File: config.mk
export PLATFORM = ihp-sg13g2
export DESIGN_NAME = cam_pattern_gen
export DESIGN_NICKNAME = d
export VERILOG_FILES = /design/src/rtl/cam_pattern_gen.sv
export SDC_FILE = /design/constraint.sdc
export NUM_CORES = 1
export LEC_CHECK = 0
export BUFFER_PORTS_ARGS = -buffer_cell sg13g2_buf_2
export CORE_MARGIN = 20
export CORE_UTILIZATION = 37
export CTS_BUF_LIST = sg13g2_buf_2 sg13g2_buf_4 sg13g2_buf_8
export CTS_CLUSTER_DIAMETER = 120
export CTS_CLUSTER_SIZE = 7
export DETAILED_ROUTE_END_ITERATION = 8
export SLEW_MARGIN = 5
export SYNTH_ARGS = -nofsm -noshare
export SYNTH_HDL_FRONTEND = slang
export SYNTH_SLANG_ARGS = --single-unit
File: constraint.sdc
create_clock -name CAM_pclk -period 2.4 [get_ports CAM_pclk]
set_input_delay 0.36 -clock CAM_pclk [delete_from_list [all_inputs] [get_ports CAM_pclk]]
set_output_delay 0.36 -clock CAM_pclk [all_outputs]
set_load 0.02 [all_outputs]
File: src/rtl/cam_pattern_gen.sv
// Synthetic OV7670-style RGB565 camera source: vsync/href/byte stream with selectable test patterns.
// States: IDLE (outputs low, wait for en) | VSYNC (vsync high) | VBP (back porch) | ACTIVE (lines with href) | VFP (front porch, frame_done on last cycle)
module cam_pattern_gen #(
   parameter int H_ACTIVE    = 160,
   parameter int V_ACTIVE    = 120,
   parameter int H_BLANK     = 144,
   parameter int VSYNC_LINES = 3,
   parameter int V_BP        = 17,
   parameter int V_FP        = 10
) (
   input  logic        CAM_pclk,
   input  logic        rst,
   input  logic        en,
   input  logic [1:0]  pattern_sel,
   input  logic [15:0] solid_rgb,
   output logic        CAM_vsync,
   output logic        CAM_href,
   output logic [7:0]  CAM_px_data,
   output logic        frame_done,
   output logic [15:0] frame_cnt
);

   localparam int LINE_LEN = 2*H_ACTIVE + H_BLANK;
   localparam int HW       = $clog2(LINE_LEN);
   localparam int LW       = $clog2(VSYNC_LINES + V_BP + V_ACTIVE + V_FP + 1);
   localparam int BAR_W    = (H_ACTIVE/8 < 1) ? 1 : H_ACTIVE/8;
   localparam int BW       = $clog2(BAR_W + 1);

   localparam logic [HW-1:0] H_LAST    = HW'(LINE_LEN - 1);
   localparam logic [HW-1:0] H_ACT_END = HW'(2*H_ACTIVE);

   localparam logic [2:0] S_IDLE   = 3'd0;
   localparam logic [2:0] S_VSYNC  = 3'd1;
   localparam logic [2:0] S_VBP    = 3'd2;
   localparam logic [2:0] S_ACTIVE = 3'd3;
   localparam logic [2:0] S_VFP    = 3'd4;

   logic [2:0]    state, state_nxt;
   logic [HW-1:0] h_pos, h_nxt;
   logic [LW-1:0] lines_left, lines_nxt;
   logic [1:0]    pat_q;
   logic [15:0]   solid_q;
   logic [15:0]   pix_cnt;
   logic [2:0]    bar_idx;
   logic [BW-1:0] bar_left;

   logic          href_nxt;
   logic          vsync_entry;
   logic          done_nxt;
   logic [5:0]    px_x;
   logic [15:0]   bar_rgb;
   logic [15:0]   pixel;
   logic [7:0]    data_nxt;

   // h_pos walks every line period; lines_left counts down the line periods left in the state
   always_comb begin
      state_nxt = state;
      h_nxt     = h_pos;
      lines_nxt = lines_left;
      if (state == S_IDLE) begin
         if (en) begin
            state_nxt = S_VSYNC;
            h_nxt     = '0;
            lines_nxt = LW'(VSYNC_LINES - 1);
         end
      end else if (h_pos != H_LAST) begin
         h_nxt = h_pos + HW'(1);
      end else begin
         h_nxt = '0;
         if (lines_left != '0) begin
            lines_nxt = lines_left - LW'(1);
         end else begin
            case (state)
               S_VSYNC: begin
                  if (V_BP == 0) begin
                     state_nxt = S_ACTIVE;
                     lines_nxt = LW'(V_ACTIVE - 1);
                  end else begin
                     state_nxt = S_VBP;
                     lines_nxt = LW'(V_BP - 1);
                  end
               end
               S_VBP: begin
                  state_nxt = S_ACTIVE;
                  lines_nxt = LW'(V_ACTIVE - 1);
               end
               S_ACTIVE: begin
                  state_nxt = S_VFP;
                  lines_nxt = LW'(V_FP - 1);
               end
               S_VFP: begin
                  if (en) begin
                     state_nxt = S_VSYNC;
                     lines_nxt = LW'(VSYNC_LINES - 1);
                  end else begin
                     state_nxt = S_IDLE;
                     lines_nxt = '0;
                  end
               end
               default: begin
                  state_nxt = S_IDLE;
                  lines_nxt = '0;
               end
            endcase
         end
      end
   end

   // Outputs are registered from the next-cycle position so they line up with the state they describe
   always_comb begin
      href_nxt    = (state_nxt == S_ACTIVE) && (h_nxt < H_ACT_END);
      vsync_entry = (state_nxt == S_VSYNC) && (state != S_VSYNC);
      done_nxt    = (state_nxt == S_VFP) && (h_nxt == H_LAST) && (lines_nxt == '0);
      px_x        = 6'(h_nxt >> 1);

      case (bar_idx)
         3'd0:    bar_rgb = 16'hFFFF;
         3'd1:    bar_rgb = 16'hFFE0;
         3'd2:    bar_rgb = 16'h07FF;
         3'd3:    bar_rgb = 16'h07E0;
         3'd4:    bar_rgb = 16'hF81F;
         3'd5:    bar_rgb = 16'hF800;
         3'd6:    bar_rgb = 16'h001F;
         default: bar_rgb = 16'h0000;
      endcase

      case (pat_q)
         2'd0:    pixel = solid_q;
         2'd1:    pixel = bar_rgb;
         2'd2:    pixel = {px_x[4:0], px_x[5:0], px_x[4:0]};
         default: pixel = pix_cnt;
      endcase

      data_nxt = 8'h00;
      if (href_nxt) data_nxt = h_nxt[0] ? pixel[7:0] : pixel[15:8];
   end

   always_ff @(posedge CAM_pclk or negedge rst) begin
      if (!rst) begin
         state       <= S_IDLE;
         h_pos       <= '0;
         lines_left  <= '0;
         pat_q       <= '0;
         solid_q     <= '0;
         pix_cnt     <= '0;
         bar_idx     <= '0;
         bar_left    <= '0;
         CAM_vsync   <= 1'b0;
         CAM_href    <= 1'b0;
         CAM_px_data <= 8'h00;
         frame_done  <= 1'b0;
         frame_cnt   <= '0;
      end else begin
         state       <= state_nxt;
         h_pos       <= h_nxt;
         lines_left  <= lines_nxt;
         CAM_vsync   <= (state_nxt == S_VSYNC);
         CAM_href    <= href_nxt;
         CAM_px_data <= data_nxt;
         frame_done  <= done_nxt;
         if (done_nxt) frame_cnt <= frame_cnt + 16'd1;

         if (vsync_entry) begin
            pat_q   <= pattern_sel;
            solid_q <= solid_rgb;
            pix_cnt <= '0;
         end else if (href_nxt && h_nxt[0]) begin
            pix_cnt <= pix_cnt + 16'd1;
         end

         // Bar position advances after each pixel's low byte and rewinds during blanking
         if (!href_nxt) begin
            bar_idx  <= '0;
            bar_left <= BW'(BAR_W - 1);
         end else if (h_nxt[0]) begin
            if (bar_left == '0) begin
               bar_left <= BW'(BAR_W - 1);
               if (bar_idx != 3'd7) bar_idx <= bar_idx + 3'd1;
            end else begin
               bar_left <= bar_left - BW'(1);
            end
         end
      end
   end

endmodule
Yosys cells after proc, flatten, opt, wreduce, memory -nomap -nowiden
Index checks and enable logic that the tools add are counted.
{"block": "word_totals", "reg_bits": 89, "input_bits": 21, "out_inout_bits": 27, "wordCells": 83}
{"block": "op_classes", "n_addsub": 6, "magnitude_cmp": 1, "eq_ne": 22, "muxes": 28, "reduce_logical": 13}
{"cell": "$pmux 16 s7", "count": 1}
{"cell": "$mux 8", "count": 6}
{"cell": "$pmux 16 s3", "count": 1}
{"cell": "$add 16x1->16 const B", "count": 2}
{"cell": "$mux 16", "count": 2}
{"cell": "$pmux 7 s4", "count": 1}
{"cell": "$mux 9", "count": 3}
{"cell": "$mux 3", "count": 8}
{"cell": "$eq 3x2->1 const B", "count": 5}
{"cell": "$eq 3x3->1 const B", "count": 5}
{"cell": "$mux 5", "count": 3}
{"cell": "$pmux 3 s4", "count": 1}
{"cell": "$add 9x1->9 const B", "count": 1}
{"cell": "$eq 3x1->1 const B", "count": 3}
{"cell": "$eq 9x9->1 const B", "count": 1}
{"cell": "$lt 9x9->1 const B", "count": 1}
{"cell": "$ne 9x9->1 const B", "count": 1}
{"cell": "$logic_not 8->1", "count": 1}
{"cell": "$reduce_bool 8->1", "count": 1}
{"cell": "$sub 8x1->8 const B", "count": 1}
{"cell": "$logic_not 3->1", "count": 2}
{"cell": "$logic_and 1x1->1", "count": 5}
{"cell": "$logic_not 5->1", "count": 1}
{"cell": "$sub 5x1->5 const B", "count": 1}
{"cell": "12 further kinds", "count": 13}

Logic depth before layout (Yosys ltp)
Gate-level depths: netlist of the first run.
{"block": "depth", "word_depth": 10, "ltp_mapped": 12, "depth_no_buf": 9}

Worst setup path before layout of the first run
No wires, ideal clock.
{"block": "synth_timing", "path_type": "input port to flip-flop", "from": "input en", "to": "register frame_cnt[13]", "setup_ns": 0.125, "t_arrival_ns": 1.735, "required_ns": 2.275, "setup_slack_ns": 0.540, "cell_stages": 11, "path_buffers": 3, "cell_sequence": "buf_1 > nor4_2 > a21oi_2 > inv_1 > and4_1 > nand3_1 > or3_1 > buf_8 > buf_8 > nor4_2 > xor2_1"}
{"block": "synth_via", "elab_chain_len": 8, "word_cells_on_any_way": 19, "classes_between": "eq/ne: 2; mux: 14; reduce/logical: 3"}
{"item": "start, declared", "line": "13", "rtl": "input logic en,"}
{"item": "$mux 1", "line": "92", "rtl": "if (en) begin"}
{"item": "$pmux 3 s4", "line": "73", "rtl": "case (state)"}
{"item": "$mux 3", "line": "70", "rtl": "if (lines_left != '0) begin"}
{"item": "$mux 3", "line": "66", "rtl": "end else if (h_pos != H_LAST) begin"}
{"item": "$mux 3", "line": "60", "rtl": "if (state == S_IDLE) begin"}
{"item": "$eq 3x3->1", "line": "113", "rtl": "done_nxt = (state_nxt == S_VFP) && (h_nxt == H_LAST) && (lines_nxt == '0);"}
{"item": "$logic_and 1x1->1", "line": "113"}
{"item": "$logic_and 1x1->1 *", "line": "113"}
{"item": "end signal, assigned", "line": "161", "rtl": "if (done_nxt) frame_cnt <= frame_cnt + 16'd1;"}
{"item": "end, declared", "line": "20", "rtl": "output logic [15:0] frame_cnt"}
Every way passes the cells marked *; elsewhere a longest branch is shown, timed or not.
A chain may end at the register's enable or synchronous reset.

Worst setup path in the final report of the first run
{"block": "layout_timing", "from": "register h_pos[1]", "to": "register frame_cnt[14]"}
{"block": "layout_via", "elab_chain_len": 6, "word_cells_on_any_way": 14, "classes_between": "add/sub: 1; eq/ne: 3; mux: 7; reduce/logical: 3"}
{"item": "start, declared", "line": "39", "rtl": "logic [HW-1:0] h_pos, h_nxt;"}
{"item": "start signal, assigned", "line": "155", "rtl": "h_pos <= h_nxt;"}
{"item": "$add 9x1->9 / $ne 9x9->1 (equally long branches)", "line": "67, 66"}
{"item": "$mux 9 / $mux 3 (equally long branches)", "line": "66"}
{"item": "$mux 9 / $mux 3 (equally long branches)", "line": "60"}
{"item": "$eq 9x9->1 / $eq 3x3->1 (equally long branches)", "line": "113"}
{"item": "$logic_and 1x1->1", "line": "113"}
{"item": "$logic_and 1x1->1 *", "line": "113"}
Marks and branches as above.

==> results of run 1 <==
per-stage QoR:
step                utilization (%)  total power, uW  hold WS, ps
floorplan                         -             2850          278
global placement               39.9             2980          270
detailed placement             39.9             2990          270
CTS                            41.7             3890          275
global route                   41.7             4010          262
finish                         41.7             3860          279
cells by family after synthesis:
logic type                share of synthesized area [%]
buffers and inverters                              8.43
DFF                                                47.5
xor gates and xnor gates                           3.00
AOI/OAI and AO/OA                                  11.5
and+or+nand+nor                                    21.6
muxes                                              8.06
layout by cell type (no fill, tap or decap):
| cell type | netlist | routed |
|---|---|---|
| a21o_1 | 22 | 22 |
| a21oi_1 | 31 | 31 |
| a21oi_2 | 1 | 1 |
| a221oi_1 | 7 | 7 |
| a22oi_1 | 3 | 3 |
| and2_1 | 13 | 13 |
| and3_1 | 6 | 6 |
| and4_1 | 5 | 5 |
| and4_2 | 1 | 1 |
| buf_1 | 14 | 48 |
| buf_2 | 10 | 51 |
| buf_4 | 7 | 1 |
| buf_8 | 8 | 18 |
| dfrbpq_1 | 89 | 89 |
| inv_1 | 37 | 44 |
| mux2_1 | 24 | 24 |
| mux4_1 | 8 | 8 |
| nand2_1 | 31 | 31 |
| nand2b_1 | 5 | 5 |
| nand3_1 | 28 | 28 |
| nand3b_1 | 4 | 4 |
| nand4_1 | 13 | 13 |
| nor2_1 | 32 | 32 |
| nor2b_1 | 8 | 8 |
| nor3_1 | 22 | 22 |
| nor3_2 | 1 | 1 |
| nor4_1 | 7 | 7 |
| nor4_2 | 13 | 13 |
| o21ai_1 | 38 | 38 |
| or2_1 | 2 | 2 |
| or3_1 | 3 | 3 |
| or4_1 | 2 | 2 |
| or4_2 | 1 | 1 |
| xnor2_1 | 5 | 5 |
| xor2_1 | 14 | 14 |
per-layer routing:
layer / wire length (microns) / vias up / global-route usage, %
Metal1: - / 2066 / -
Metal2: 8690 / 1888 / 14.7
Metal3: 7310 / 76 / 9.08
Metal4: 504 / 0 / 0
Metal5: 0 / - / 0
layout make-up:
type                       count  area [sq um]
timing repair buffer         101           849
sequential                    89          4360
fill                        1437         13800
inverter                      37           201
multi-input combinational    350          4050
clock buffer                  17           401
clock inverter                 7          38.1
sequential cells by signal, indices dropped and copies added (netlist names):
signal and flops:
bar_left 5, CAM_px_data 8, frame_done 1, pat_q 2, solid_q 16, CAM_href 1, state 3, h_pos 9
lines_left 8, pix_cnt 16, frame_cnt 16, bar_idx 3, CAM_vsync 1
final timing paths:
kind / start / endpoint / slack (ps) / cells past startpoint
max in group asynchronous: rst / frame_cnt[1]$_DFFE_PN0P_ / 1410 / 4
hold reg to reg: frame_cnt[15]$_DFFE_PN0P_ / frame_cnt[15]$_DFFE_PN0P_ / 280 / 1
setup reg to reg: h_pos[1]$_DFF_PN0_ / frame_cnt[14]$_DFFE_PN0P_ / 210 / 10
min in group asynchronous: rst / solid_q[2]$_DFFE_PN0P_ / 370 / 1
hold / removal: frame_cnt[15]$_DFFE_PN0P_ / frame_cnt[15]$_DFFE_PN0P_ / 280 / 1
setup / recovery: h_pos[1]$_DFF_PN0_ / frame_cnt[14]$_DFFE_PN0P_ / 210 / 10
power by group:
part / internal (uW) / switching [uW] / total, uW
clock: 524 / 370 / 895
combinational: 317 / 329 / 647
sequential: 2230 / 97.7 / 2320
total: 3070 / 797 / 3860
==> results_dict.tcl, run 1 <==
set metrics [dict create \
    outcome "finished, violations left" \
    violations "fanout limit" \
    synthesis.area_sq_mm 0.00919 \
    dr.pass1.iters 4 \
    required_ps 2500 \
    grt_pass1_wl_microns 26400 \
    powerDensity_mw_per_mm2 390 \
    cts_resized 0 \
    clock-root-buffer "buf_8" \
    timing.final.ws_setup_ps 211 \
    start_kind "register" \
    initial_utilization_pct 38.7 \
    synth.most_common_cell "dfrbpq_1" \
    yosysTopAreaCellShare_pct 47.5 \
    cts_setup_buffers 0 \
    dp_hpwl_microns 13000 \
    globalplace.congestion 0.522 \
    hold_class "reg2reg" \
    vdd_drop_max_mv 3.64 \
    synth_commonest_cells "dfrbpq_1 (89), o21ai_1 (38), inv_1 (37)" \
    drive_above_1_share_pct 14.5 \
    die_area_sq_mm 0.0390 \
    grt_max_degree 17 \
    grt.overflow.total 0 \
    instances_no_fill 601 \
    hold_violations 0 \
    cp_slowest_cell "nor4_2" \
    clk_pin_slew_ps 30 \
    grt_usage_pct 5.78 \
    arrival_ps 2290 \
    power_leakage_uw 0.913 \
    worstSetupPathType "reg2reg" \
    cp-end-kind "register" \
    path_max_fanout 8 \
    synth.area.top_cells "dfrbpq_1 (47%), mux2_1 (4.7%), o21ai_1 (3.8%)" \
    critical-path-max-stage-delay_ps 330 \
    drv_fanout 1 \
    worstMarginPinSlew_ps 432 \
    cts_num_sinks 89 \
    rsz0062_at_grt "no" \
    fin_crit_ps 2190 \
    cts_max_level 4 \
    ys.flop_type "dfrbpq_1" \
    cts_tree "done" \
    fin_nets 617 \
    rows 40 \
    syn_area_per_cell_sq_um 17.8 \
    synth_seq_cells 89 \
    placedCellCount 577 \
    finalCritPeriodShare_pct 91.2 \
    die_height_microns 198 \
    synth.yosys.seq_area_share_pct 47.5 \
    drc 0 \
    synth_nets 538 \
    fin_skew_ps 7.42 \
    slew-limit-headroom_pct 82.8 \
    fmax_mhz 457 \
    maxCapViolCount 0 \
    port_buffers 47 \
    core_area_sq_mm 0.0237 \
    synth_top_cell_by_area "dfrbpq_1" \
    pre_cts_ws_ps 202 \
    design_area_sq_mm 0.00990 \
    well_tap_count 0 \
    path_cells "nand4_1, nor4_2, buf_1, a221oi_1, a221oi_1, nand4_1, buf_2, buf_1, nor4_2, xor2_1" \
    antenna_cells 0 \
    clk_path_buf_depth 2 \
    wire_per_inst_microns 27.5 \
    dr.first_iter.drc_count 202 \
    cp.buffers_inverters 3 \
    yosys_warnings 1 \
    fin_tns_setup_ps 0 \
    cp_top_family "simple AND/OR/NAND/NOR gates" \
    wl_microns 16500 \
    synth_cells 517 \
    area_growth_syn_to_layout_pct 7.78 \
    vias_per_cell 6.71 \
    yosysUniqueCellTypes 36 \
    slew_viol_final 0 \
    vias 4030 \
    cts_hold_buf 0 \
    io_pins 48 \
    place_area_sq_mm 0.00946 \
    drtAntennaViolNets 0 \
    cts_made_buffers 17 \
    clock_latency_ps 230 \
    die_w_microns 198 \
    setup_viol 0 \
    grt_antenna_before_repair 0 \
    grt_pass1_vias 4166 \
]
Power figures use the tool's default switching activity.
==> run 2: changes to the inputs <==
ABC_AREA = 1   (was default)
==> run 2 against run 1 <==
Against the previous run:
- final area grew 0.13%
- sequential power shrank 15%
- clock skew decreased by 2.6 ps
- the flow still finishes with violations (fanout limit)
- sequential share of layout area down 0.056 points
- die area is 2.4% lower
- via count increased by 5.4%
- fmax rose by 0.20%
- non-clock buffer count is 8 lower
- total power is 25% lower
==> results_dict.tcl, run 2 <==
set metrics [dict create \
    port_buffers 47 \
    synth_compound_area_share_pct 5.68 \
    syn_area_per_cell_sq_um 14.2 \
    vdd_drop_max_mv 4.13 \
    cts_max_level 4 \
    reg_top3 "frame_cnt: 16 flops, pix_cnt: 16 flops, solid_q: 16 flops" \
    slew-limit-headroom_pct 88.4 \
    pre_cts_ws_ps 200 \
    p_clk_share_pct 30.9 \
    vias 4248 \
    drtAntennaViolNets 0 \
    globalplace.congestion 0.524 \
    wl_metal3_microns 7210 \
    crit_end "pix_cnt[9]$_DFFE_PN0P_" \
    p_int_uw 2510 \
    grt.overflow.total 0 \
    timing.rr.start "lines_left[0]$_DFF_PN0_" \
    initial_utilization_pct 38.0 \
    fin_tns_setup_ps 0 \
    cts_made_buffers 17 \
    drc 0 \
    yosysUniqueCellTypes 26 \
    required_ps 2510 \
    dr.pass1.iters 4 \
    synth_comb_area_leader "simple AND/OR/NAND/NOR gates" \
    grt_max_degree 17 \
    instances_no_fill 720 \
    p_seq_share_pct 67.7 \
    synth_seq_cells 89 \
    wl_microns 16300 \
    maxCapViolCount 0 \
    clock-root-buffer "buf_8" \
    vias_per_cell 5.90 \
    violations "fanout limit" \
    slew_viol_final 0 \
    p_switching_uw 401 \
    antenna_cells 0 \
    grt_antenna_before_repair 0 \
    area_growth_syn_to_layout_pct 11.2 \
    metal4_length_microns 207 \
    fmax_mhz 458 \
    reg2reg_depth 11 \
    grt_pass1_vias 4227 \
    drv_fanout 1 \
    crit_start "lines_left[0]$_DFF_PN0_" \
    cts_num_sinks 89 \
    synthesis.area_sq_mm 0.00892 \
    hold_violations 0 \
    fin_skew_ps 4.84 \
    clk_pin_slew_ps 30 \
    cts_hold_buf 0 \
    yosys.area_share.simple_pct 33.2 \
    synth_cells 627 \
    fin_crit_ps 2180 \
    fin_nets 736 \
    clk_path_buf_depth 2 \
    most-common-layout-cells "nand2_1 (179), dfrbpq_1 (89), nand3_1 (81)" \
    worstMarginPinSlew_ps 291 \
    r2r_setup_slack_ps 220 \
    synth_xor_area_share_pct 5.70 \
    core_area_sq_mm 0.0234 \
    synth_top_cell_by_area "dfrbpq_1" \
    power_leakage_uw 0.879 \
    die_height_microns 195 \
    rows 40 \
    timing.final.ws_setup_ps 216 \
    powerDensity_mw_per_mm2 294 \
    rr_endpoint "pix_cnt[9]$_DFFE_PN0P_" \
    grt_usage_pct 5.77 \
    start_kind "register" \
    die_w_microns 195 \
    synth_nets 648 \
    well_tap_count 0 \
    drive_above_1_share_pct 11.1 \
    die_area_sq_mm 0.0381 \
    ys.flop_type "dfrbpq_1" \
    wire_per_inst_microns 22.6 \
    synthMuxAreaShare_pct 0 \
    path_max_fanout 8 \
    cts_tree "done" \
    dr.first_iter.drc_count 209 \
    finalCritPeriodShare_pct 91.0 \
    pwr-share-comb_pct 1.3 \
    dp_hpwl_microns 12900 \
    synth.area.top_cells "dfrbpq_1 (49%), nand2_1 (15%), nand3_1 (8.2%)" \
    synth.yosys.seq_area_share_pct 48.9 \
    yosys_warnings 1 \
    final_common_cell "nand2_1" \
    maxUsedRoutingLayer "Metal5" \
    io_pins 48 \
    setup_viol 0 \
    worstSetupPathType "reg2reg" \
    wl_metal2_microns 8810 \
    synth.most_common_cell "nand2_1" \
    rsz0062_at_grt "no" \
    synth_commonest_cells "nand2_1 (179), dfrbpq_1 (89), nand3_1 (81)" \
    hold_class "reg2reg" \
    outcome "finished, violations left" \
    arrival_ps 2290 \
    grt_pass1_wl_microns 25900 \
    clock_latency_ps 230 \
    swShare_pct 13.8 \
    yosysTopAreaCellShare_pct 48.9 \
    cp-end-kind "register" \
    placedCellCount 694 \
]
run 2: cell count changes after synthesis, sizes merged, moves of 8 or more:
cell,delta
nor4,-19
xnor2,+19
nand3,+53
o21ai,-9
a21oi,-20
and2,-9
mux4,-8
mux2,-24
a21o,-22
inv,+30
buf,-17
nor2,+11
nand2,+151
run 2: logic make-up (layout without fill, tap and decap cells):
kind of cell	count (synthesis)	after routing
xor gates and xnor gates	35	35
DFF	89	89
buffers and inverters	91	184
AOI/OAI and AO/OA	51	51
and+or+nand+nor	361	361
run 2: cell type report:
type | instances | area, sq um
timing repair buffer | 93 | 769
clock buffer | 17 | 401
multi-input combinational | 447 | 3980
clock inverter | 7 | 38.1
inverter | 67 | 367
fill | 1488 | 13500
sequential | 89 | 4360
run 2: critical path: stages, from the launching register on:
cell and delay (ps):
dfrbpq_1 200, nor2_2 100, nand4_1 270, nor2_2 150, nand3_1 250, o21ai_1 270, nor3_1 110, nand2_1 120
buf_1 200, buf_1 210, nand3_1 120, nand2_1 60
run 2: stage by stage:
| step | utilization (%) | hold WS (ps) | power [uW] | instance area [sq um] |
|---|---|---|---|---|
| finish | 42.3 | 291 | 2910 | 9910 |
| floorplan | - | 268 | 2000 | 8920 |
| CTS | 42.2 | 283 | 2940 | 9880 |
| global route | 42.3 | 286 | 2990 | 9910 |
| detailed placement | 40.3 | 286 | 2030 | 9450 |
| global placement | 40.3 | 283 | 2030 | 9450 |
run 2: what timing repair did:
item,CTS,global route
resized for setup,0,1
setup buffers,0,2
endpoints found under the setup margin,0,12
run 2: routing by layer:
layer	vias up	track usage, %
Metal5	-	0
Metal4	4	0
Metal3	59	9.48
Metal2	1911	14.1
Metal1	2274	-
run 2: power by group through the flow:
stage / combinational [uW] / sequential (uW) / clock [uW]
finish: 38.9 / 1970 / 901
global route: 43.2 / 1970 / 976
CTS: 39.7 / 1970 / 924
detailed placement: 39.6 / 1990 / 0
global placement: 38.4 / 1990 / 0
floorplan: 3.05 / 1990 / 0
run 2: how the worst min path moves through the flow:
stage / to / slack, ps / cells after the start / start
final: solid_q[11]$_DFFE_PN0P_ / 290 / 2 / solid_q[11]$_DFFE_PN0P_
after floorplan: solid_q[11]$_DFFE_PN0P_ / 270 / 2 / solid_q[11]$_DFFE_PN0P_
after CTS: solid_q[13]$_DFFE_PN0P_ / 280 / 3 / solid_rgb[13]
after detailed placement: bar_left[2]$_DFFE_PN0P_ / 290 / 2 / bar_left[2]$_DFFE_PN0P_
after global routing: solid_q[10]$_DFFE_PN0P_ / 290 / 3 / solid_rgb[10]
after global placement: solid_q[4]$_DFFE_PN0P_ / 280 / 2 / solid_q[4]$_DFFE_PN0P_
==> run 3: changes to the inputs <==
CTS_BUF_LIST = default   (was sg13g2_buf_2 sg13g2_buf_4 sg13g2_buf_8)
==> run 3 against run 2 <==
Against the previous run:
- the flow still finishes with violations (fanout limit)
- critical endpoint unchanged
- routed wire length grew 0.30%
- global-route usage about the same
- combinational power barely moved
- sequential power hardly changed
- non-clock buffer count is the same
- register-to-register slack is essentially flat
- first-iteration DRC count is 5.7% lower
- worst setup slack got worse by 4.5 ps
- final area up 3.5%
- utilization up 1.5 points
- largest power group unchanged
- sequential share of layout area fell by 1.5 points
- largest cell class unchanged
- clock power rose by 62%
==> results_dict.tcl, run 3 (synthesis gave the netlist of run 2 again) <==
set metrics [dict create \
    pwr-share-comb_pct 1.1 \
    start_kind "register" \
    antenna_cells 0 \
    most-common-layout-cells "nand2_1 (179), dfrbpq_1 (89), nand3_1 (81)" \
    drc 0 \
    dp_hpwl_microns 12900 \
    fin_nets 736 \
    cts_hold_buf 0 \
    wire_per_inst_microns 22.6 \
    cts_tree "done" \
    grt_usage_pct 5.82 \
    worstSetupPathType "reg2reg" \
    dr.pass1.iters 4 \
    setup_viol 0 \
    fin_skew_ps 4.55 \
    grt_max_degree 17 \
    maxCapViolCount 0 \
    drv_fanout 1 \
    initial_utilization_pct 38.0 \
    wl_microns 16300 \
    globalplace.congestion 0.524 \
    p_seq_share_pct 56.8 \
    drive_above_1_share_pct 11.1 \
    grt.overflow.total 0 \
    clock_latency_ps 300 \
    required_ps 2570 \
    power_uw 3480 \
    arrival_ps 2360 \
    outcome "finished, violations left" \
    finalCritPeriodShare_pct 91.2 \
    final_common_cell "nand2_1" \
    fmax_mhz 457 \
    fin_util_pct 43.8 \
    port_buffers 47 \
    die_w_microns 195 \
    p_int_uw 2990 \
    dr.first_iter.drc_count 197 \
    clk_path_buf_depth 2 \
    vdd_drop_max_mv 6.03 \
    cts_made_buffers 17 \
    die_area_sq_mm 0.0381 \
    design_area_sq_mm 0.0103 \
    slew_viol_final 0 \
    clock-root-buffer "buf_8" \
    cp-end-kind "register" \
    instances_no_fill 720 \
    vias 4213 \
    hold_violations 0 \
    vias_per_cell 5.85 \
    powerDensity_mw_per_mm2 339 \
    placedCellCount 694 \
    worstMarginPinSlew_ps 288 \
    grt_pass1_vias 4229 \
    swShare_pct 13.9 \
    p_switching_uw 483 \
    fin_crit_ps 2190 \
    drtAntennaViolNets 0 \
    die_height_microns 195 \
    io_pins 48 \
    clk_pin_slew_ps 30 \
    area_growth_syn_to_layout_pct 15.1 \
    violations "fanout limit" \
    cts_num_sinks 89 \
    well_tap_count 0 \
    cts_max_level 4 \
    grt_pass1_wl_microns 26000 \
    core_area_sq_mm 0.0234 \
    slew-limit-headroom_pct 88.5 \
    reg_top3 "frame_cnt: 16 flops, pix_cnt: 16 flops, solid_q: 16 flops" \
    place_area_sq_mm 0.00945 \
    path_max_fanout 8 \
    p_clk_share_pct 42.1 \
    power_leakage_uw 0.869 \
    rows 40 \
    grt_antenna_before_repair 0 \
    hold_class "in2reg" \
    fin_tns_setup_ps 0 \
]
-- run 3: changes by cell type in the layout (fill, tap and decap cells not counted) --
cell,change
buf_8,-16
buf_16,+16
-- run 3: stage by stage --
step	hold slack, ps	setup WS, ps
floorplan	268	738
global placement	283	297
detailed placement	286	200
CTS	216	185
global route	217	-3.76
finish	239	211
-- run 3: worst paths after layout --
path	start	end	slack, ps	cells past startpoint
hold reg to reg	solid_q[11]$_DFFE_PN0P_	solid_q[11]$_DFFE_PN0P_	290	2
setup reg to reg	lines_left[0]$_DFF_PN0_	pix_cnt[9]$_DFFE_PN0P_	210	11
min in group asynchronous	rst	CAM_px_data[1]$_DFF_PN0_	310	1
max in group asynchronous	rst	frame_cnt[7]$_DFFE_PN0P_	1430	4
setup / recovery	lines_left[0]$_DFF_PN0_	pix_cnt[9]$_DFFE_PN0P_	210	11
hold / removal	solid_rgb[15]	solid_q[15]$_DFFE_PN0P_	240	3
-- run 3: final cells by class --
| type | instances | area, sq um |
|---|---|---|
| Multi-Input combinational cell | 447 | 3980 |
| Timing Repair Buffer | 93 | 769 |
| Clock inverter | 7 | 38.1 |
| Clock buffer | 17 | 749 |
| Sequential cell | 89 | 4360 |
| Fill cell | 1460 | 13200 |
| Inverter | 67 | 367 |
-- run 3: worst max-delay path: stages (launching register included) --
cell      delay, ps
dfrbpq_1        200
nor2_2          100
nand4_1         260
nor2_2          150
nand3_1         250
o21ai_1         280
nor3_1          110
nand2_1         120
buf_1           200
buf_1           200
nand3_1         120
nand2_1          60
-- run 3: routing by layer --
layer	GRT usage, %	part of all wire, %	vias to the layer above	wire length, microns
Metal1	-	-	2270	-
Metal2	14.4	54	1877	8730
Metal3	9.39	44	66	7250
Metal4	0	2.0	0	323
Metal5	0	0	-	0
-- run 3: power by group through the flow --
stage / clock (uW) / combinational (uW) / sequential [uW]
final: 1460 / 38.7 / 1970
after detailed placement: 0 / 39.6 / 1990
after floorplan: 0 / 3.05 / 1990
after global routing: 1550 / 43.2 / 1970
after global placement: 0 / 38.4 / 1990
after CTS: 1490 / 39.7 / 1970
-- run 3: repair_timing --
item                                    4_1_cts  5_1_grt
endpoints found under the setup margin        0       13
resized for setup                             0        1
setup buffers                                 0        2
endpoints found under the hold margin         0        0
